**config.mk**
```make
export PLATFORM = ihp-sg13g2
export DESIGN_NAME = uart_rx_param
export DESIGN_NICKNAME = d
export VERILOG_FILES = /design/src/rtl/uart_rx_param.sv
export SDC_FILE = /design/constraint.sdc
export NUM_CORES = 1
export LEC_CHECK = 0
export BUFFER_PORTS_ARGS = -buffer_cell sg13g2_buf_2
export CORE_UTILIZATION = 65
export DETAILED_ROUTE_END_ITERATION = 10
export GPL_TIMING_DRIVEN = 0
export HOLD_SLACK_MARGIN = 0.12
export PLACE_DENSITY = 0.87
export SLEW_MARGIN = 20
export SYNTH_ARGS = -nofsm -noshare
export SYNTH_HDL_FRONTEND = slang
export SYNTH_SLANG_ARGS = --single-unit
```
**constraint.sdc**
```tcl
create_clock -name i_clkRx -period 2.3 [get_ports i_clkRx]
set_clock_uncertainty 0.05 [all_clocks]
set_input_delay 0.345 -clock i_clkRx [delete_from_list [all_inputs] [get_ports i_clkRx]]
set_output_delay 0.345 -clock i_clkRx [all_outputs]
set_load 0.005 [all_outputs]
```
**src/rtl/uart_rx_param.sv**
```systemverilog
// Parametrised UART receiver: 2-FF synchroniser, 3-sample majority vote,
// parity/framing/break/overrun detection and a small valid/ready output FIFO.
module uart_rx_param #(
    parameter int clksPerBit = 234,
    parameter int dataBits   = 8,
    parameter int parityMode = 1,
    parameter int stopBits   = 1,
    parameter int fifoDepth  = 4
) (
    input  logic                i_clkRx,
    input  logic                i_rstRx_n,
    input  logic                i_rxSerial,
    input  logic                i_rdReady,
    output logic                o_rxValid,
    output logic [dataBits-1:0] o_rxData,
    output logic                o_parityError,
    output logic                o_frameError,
    output logic                o_breakDetect,
    output logic                o_overrun,
    output logic                o_busy
);
    localparam int cntW  = $clog2(clksPerBit + 1);
    localparam int idxW  = $clog2(dataBits);
    localparam int addrW = $clog2(fifoDepth);
    localparam int entW  = dataBits + 2;

    localparam logic [cntW-1:0] sampA   = cntW'(clksPerBit / 2 - 1);
    localparam logic [cntW-1:0] sampB   = cntW'(clksPerBit / 2);
    localparam logic [cntW-1:0] sampC   = cntW'(clksPerBit / 2 + 1);
    localparam logic [cntW-1:0] cntLast = cntW'(clksPerBit - 1);
    localparam logic [idxW-1:0] dataLast = idxW'(dataBits - 1);
    localparam logic [idxW-1:0] stopLast = idxW'(stopBits - 1);

    typedef enum logic [2:0] {IDLE, START, DATA, PARITY, STOP, BRKWAIT} rxState_t;

    rxState_t state, stateNext;

    logic syncA, syncB, rxLine;
    logic [cntW-1:0] bitCnt;
    logic [idxW-1:0] bitIdx;
    logic sampleA, sampleB;
    logic [dataBits-1:0] shiftReg;
    logic parityBit, frameErr, stopAllZero;
    logic bitTick, bitVal, frameErrNow, parityErrNow, isBreak;
    logic pushReq, breakHit;

    logic [entW-1:0] fifoMem [fifoDepth];
    logic [addrW:0] wrPtr, rdPtr;
    logic [entW-1:0] headEntry;
    logic fifoEmpty, fifoFull, popEn, pushEn;

    // Sync flops preset to 1 so reset release never looks like a start bit.
    // NOTE: sequential state uses non-blocking (<=) so every flop samples pre-edge values.
    always_ff @(posedge i_clkRx or negedge i_rstRx_n) begin
        if (!i_rstRx_n) begin
            syncA <= 1'b1;
            syncB <= 1'b1;
        end else begin
            syncA <= i_rxSerial;
            syncB <= syncA;
        end
    end
    assign rxLine = syncB;

    assign bitVal  = (sampleA & sampleB) | (sampleA & rxLine) | (sampleB & rxLine);
    assign bitTick = (bitCnt == sampC) && (state inside {START, DATA, PARITY, STOP});

    always_comb begin
        parityErrNow = 1'b0;
        if (parityMode == 1)      parityErrNow = (^shiftReg) != parityBit;
        else if (parityMode == 2) parityErrNow = (~^shiftReg) != parityBit;
    end

    assign frameErrNow = frameErr | ~bitVal;
    assign isBreak = (shiftReg == '0) && ((parityMode == 0) || !parityBit) && stopAllZero && !bitVal;

    always_ff @(posedge i_clkRx or negedge i_rstRx_n) begin
        if (!i_rstRx_n) state <= IDLE;
        else            state <= stateNext;
    end

    // NOTE: every output of this block gets a default first, so no path infers a latch.
    always_comb begin
        stateNext = state;
        pushReq   = 1'b0;
        breakHit  = 1'b0;
        case (state)
            IDLE:    if (!rxLine) stateNext = START;
            START:   if (bitTick) stateNext = bitVal ? IDLE : DATA;
            DATA:    if (bitTick && bitIdx == dataLast)
                         stateNext = (parityMode != 0) ? PARITY : STOP;
            PARITY:  if (bitTick) stateNext = STOP;
            STOP: begin
                if (bitTick && bitIdx == stopLast) begin
                    if (isBreak) begin
                        breakHit  = 1'b1;
                        stateNext = BRKWAIT;
                    end else begin
                        pushReq   = 1'b1;
                        stateNext = IDLE;
                    end
                end
            end
            BRKWAIT: if (rxLine && bitCnt == cntLast) stateNext = IDLE;
            default: stateNext = IDLE;
        endcase
    end

    // The bit counter runs freely through a frame; each bit is decided on the third sample.
    always_ff @(posedge i_clkRx or negedge i_rstRx_n) begin
        if (!i_rstRx_n) begin
            bitCnt      <= '0;
            bitIdx      <= '0;
            sampleA     <= 1'b1;
            sampleB     <= 1'b1;
            shiftReg    <= '0;
            parityBit   <= 1'b0;
            frameErr    <= 1'b0;
            stopAllZero <= 1'b0;
        end else begin
            case (state)
                IDLE:    bitCnt <= '0;
                BRKWAIT: bitCnt <= rxLine ? bitCnt + 1'b1 : '0;
                default: bitCnt <= (bitCnt == cntLast) ? '0 : bitCnt + 1'b1;
            endcase
            if (breakHit) bitCnt <= '0;
            if (bitCnt == sampA) sampleA <= rxLine;
            if (bitCnt == sampB) sampleB <= rxLine;
            if (bitTick) begin
                case (state)
                    START: begin
                        bitIdx      <= '0;
                        frameErr    <= 1'b0;
                        stopAllZero <= 1'b1;
                    end
                    DATA: begin
                        shiftReg <= {bitVal, shiftReg[dataBits-1:1]};
                        bitIdx   <= (bitIdx == dataLast) ? '0 : bitIdx + 1'b1;
                    end
                    PARITY: parityBit <= bitVal;
                    STOP: begin
                        bitIdx      <= bitIdx + 1'b1;
                        frameErr    <= frameErrNow;
                        stopAllZero <= stopAllZero & ~bitVal;
                    end
                    default: ;
                endcase
            end
        end
    end

    // Pop is resolved first, so a full FIFO still accepts a push in a popping cycle.
    assign fifoEmpty = (wrPtr == rdPtr);
    assign fifoFull  = (wrPtr[addrW] != rdPtr[addrW]) && (wrPtr[addrW-1:0] == rdPtr[addrW-1:0]);
    assign popEn     = ~fifoEmpty & i_rdReady;
    assign pushEn    = pushReq & (~fifoFull | popEn);

    // NOTE: FIFO storage has no reset; the pointers alone define which entries are valid.
    always_ff @(posedge i_clkRx) begin
        if (pushEn) fifoMem[wrPtr[addrW-1:0]] <= {shiftReg, parityErrNow, frameErrNow};
    end

    always_ff @(posedge i_clkRx or negedge i_rstRx_n) begin
        if (!i_rstRx_n) begin
            wrPtr         <= '0;
            rdPtr         <= '0;
            o_breakDetect <= 1'b0;
            o_overrun     <= 1'b0;
        end else begin
            if (pushEn) wrPtr <= wrPtr + 1'b1;
            if (popEn)  rdPtr <= rdPtr + 1'b1;
            o_breakDetect <= breakHit;
            o_overrun     <= pushReq & fifoFull & ~popEn;
        end
    end

    assign headEntry     = fifoMem[rdPtr[addrW-1:0]];
    assign o_rxValid     = ~fifoEmpty;
    assign o_rxData      = fifoEmpty ? '0 : headEntry[entW-1:2];
    assign o_parityError = ~fifoEmpty & headEntry[1];
    assign o_frameError  = ~fifoEmpty & headEntry[0];
    assign o_busy        = (state != IDLE);

endmodule

```
==> run metrics <==
result of the run finished with violations; violated checks max-fanout violations; data arrival time of the critical path 1.67 ns; length in cells of the worst reg-to-reg path 8; number of global-route vias before repair 2692; number of buffers inserted to repair setup after CTS 0; Layout Cells excl Fill 407; per-instance average area after synthesis 21.8 µm²; leakage 188 nW; CP Buf/Inv Count 4; Avg WL per Cell 24.7 µm; pin count of the biggest net entering global routing 17; first-iteration detailed-routing DRC count 174; total number of tap cells 0; count of mapped cells out of synthesis 312; slowest cell on the critical path buf_1; area fraction in and, or, nand and nor cells after synthesis 0.140; IO Count 18; clock buffer depth 2; Slew headroom 0.832; Final Setup Violations 0; number of iterations in the first detailed-routing pass 5; cell depth of the worst min-delay path 0; layout cell share with drive strength beyond 1 0.113; nets@finish 410; sum of internal, switching and leakage power 2.96 mW; critical path, cell by cell buf_1 -> buf_1 -> buf_1 -> mux4_1 -> and2_1 -> buf_2; max-fanout violation count 1; die span in x 137 µm; largest vdd supply drop 3330 µV; Vias 2554; Final Max Slew Viols 0; Synth Cell Area 0.00681 mm²; Initial Util 0.681; parity-gate share of the synthesized area counting xor and xnor cells 0.0554; Worst Setup Path Type reg -> out; fill cell count 381; number of antenna violations at the first check in global routing 0; setup repair after global routing missed its margin false; buffer cell driving the clock tree root buf_4; largest family of logic cells by synthesized area multiplexers; worst-skew pair later-pin latency 0.33 ns; via count normalized by instance count 6.28; Resize count post-CTS 0; Die ar. 0.0189 mm²; synth-to-layout area growth 14.6%; placed instance area 0.00738 mm²; number of CTS-inserted buffers 17; TritonCTS clock tree done; power density normalized to cell area 380 mW/mm²; HPWL after detailed placement 7480 µm; post-cts hold buffer count 1; final count of hold timing violations 0; delay of the slowest cell on the worst path 0.34 ns; most frequent CP cell buf_1; commonest cells after routing, fill and taps aside dfrbpq_1, mux2_1, tiehi, buf_1, buf_2; DRC violation count after routing 0; total length of routed wires 10100 µm; count of warnings emitted by yosys 1; finished layout cell area 0.00781 mm²; proportion of synthesized area in mux cells 0.189; global-route wire length before repair 16900 µm; period utilization 0.898; Hold WC Path Type reg -> reg; most common flop cell mapped by yosys dfrbpq_1; max cap viols 0; number of antenna cells inserted 0; critical path depth in cells 6; die outline height 137 µm; Seq/Total Area, Yosys 0.554; cell row count 26; most common cell after layout, fill and taps aside dfrbpq_1; share of the synthesized area in compound gates (AO/OA/AOI/OAI) 0.0367; transition at the pin with the smallest max-transition slack 0.420 ns; count of clock tree sinks 77; antenna-violating nets left 0; number of cells after detailed placement 386; Crit. End Element primary output; remaining global-route overflow 0; depth of the CTS H-tree 4; peak fanout along the critical path 8; number of storage elements in the synthesis netlist 77; GRT Total Usage 0.0784; fmax 484 MHz; crit-path leading delay family buffers and inverters; area of the core 0.0100 mm²; kind of launch point of the worst setup path flop; IO buf count 17; required arrival time at the worst endpoint 1.90 ns; final RePlAce weighted congestion 0.457; setup_tns 0 ns; clock period minus final worst setup slack 2.07 ns; clock-pin slew on the worst setup and hold paths 0.03 ns; library cells used by synthesis 35
## power breakdown
group          total [mW]  switching [mW]  internal, mW
combinational       0.155          0.0761        0.0785
clock               0.855           0.329         0.527
sequential           1.96          0.0505          1.90
## cells by family (layout without fill, tap and decap cells)
| group | count (synthesis) | after routing |
|---|---|---|
| AOI/OAI and AO/OA | 25 | 25 |
| buffers and inverters | 22 | 78 |
| other | 1 | 40 |
| DFF | 77 | 77 |
| and+or+nand+nor | 101 | 101 |
| muxes | 60 | 60 |
| xor gates and xnor gates | 26 | 26 |
## Yosys cell counts (all sizes together), types with 8 or more instances
cell type | count | area (µm²)
nand4 | 13 | 142
xnor2 | 19 | 276
mux4 | 10 | 381
dfrbpq | 77 | 3770
a21oi | 8 | 72.6
buf | 14 | 122
and2 | 17 | 156
nor3 | 12 | 109
nand2 | 18 | 131
nor2 | 13 | 98.0
mux2 | 50 | 909
inv | 8 | 45.4
o21ai | 10 | 90.7
## through the flow
step,util,hold WS [ns],worst slack [ns]
3_3_place_gp,0.725,0.135,0.646
6_report,0.781,0.143,0.234
4_1_cts,0.781,0.144,0.196
5_1_grt,0.781,0.154,0.124
3_5_place_dp,0.738,0.134,0.476
2_1_floorplan,-,0.134,0.877
## routing by layer
| layer | GRT usage | up-vias | routed length (µm) |
|---|---|---|---|
| Metal5 | 0 | - | 0 |
| Metal4 | 0.00268 | 0 | 437 |
| Metal3 | 0.118 | 82 | 4360 |
| Metal2 | 0.204 | 1132 | 5250 |
| Metal1 | - | 1340 | - |
## area by class of cell
| type | count | area, µm² | share of cell area |
|---|---|---|---|
| Buffer | 14 | 122 | 0.0156 |
| Timing Repair Buffer | 36 | 301 | 0.0386 |
| Multi-Input combinational cell | 212 | 2870 | 0.367 |
| Inverter | 8 | 45.4 | 0.00581 |
| Tie cell | 40 | 290 | 0.0372 |
| Sequential cell | 77 | 3770 | 0.483 |
| Clock buffer | 17 | 392 | 0.0502 |
| Clock inverter | 3 | 16.3 | 0.00209 |
## path summary, 6_finish.rpt
path	start	endpoint	slack (ns)
worst min register to register	syncA	rxLine	0.14
worst min-delay path	syncA	rxLine	0.14
min in group asynchronous	i_rstRx_n	bitIdx[0]	0.46
worst max register to register	bitCnt[1]	fifoMem[3][7]	0.46
worst max-delay path	rdPtr[0]	o_rxData[2]	0.23
max in group asynchronous	i_rstRx_n	rdPtr[0]	1.61
## registers in the layout, indices dropped and copies added (netlist names)
register       flops
shiftReg           8
o_breakDetect      1
syncA              1
sampleB            1
fifoMem           40
state              3
bitCnt             8
rdPtr              3
stopAllZero        1
frameErr           1
o_overrun          1
sampleA            1
bitIdx             3
parityBit          1
wrPtr              3
rxLine             1
(Power assumes the default switching activity.)
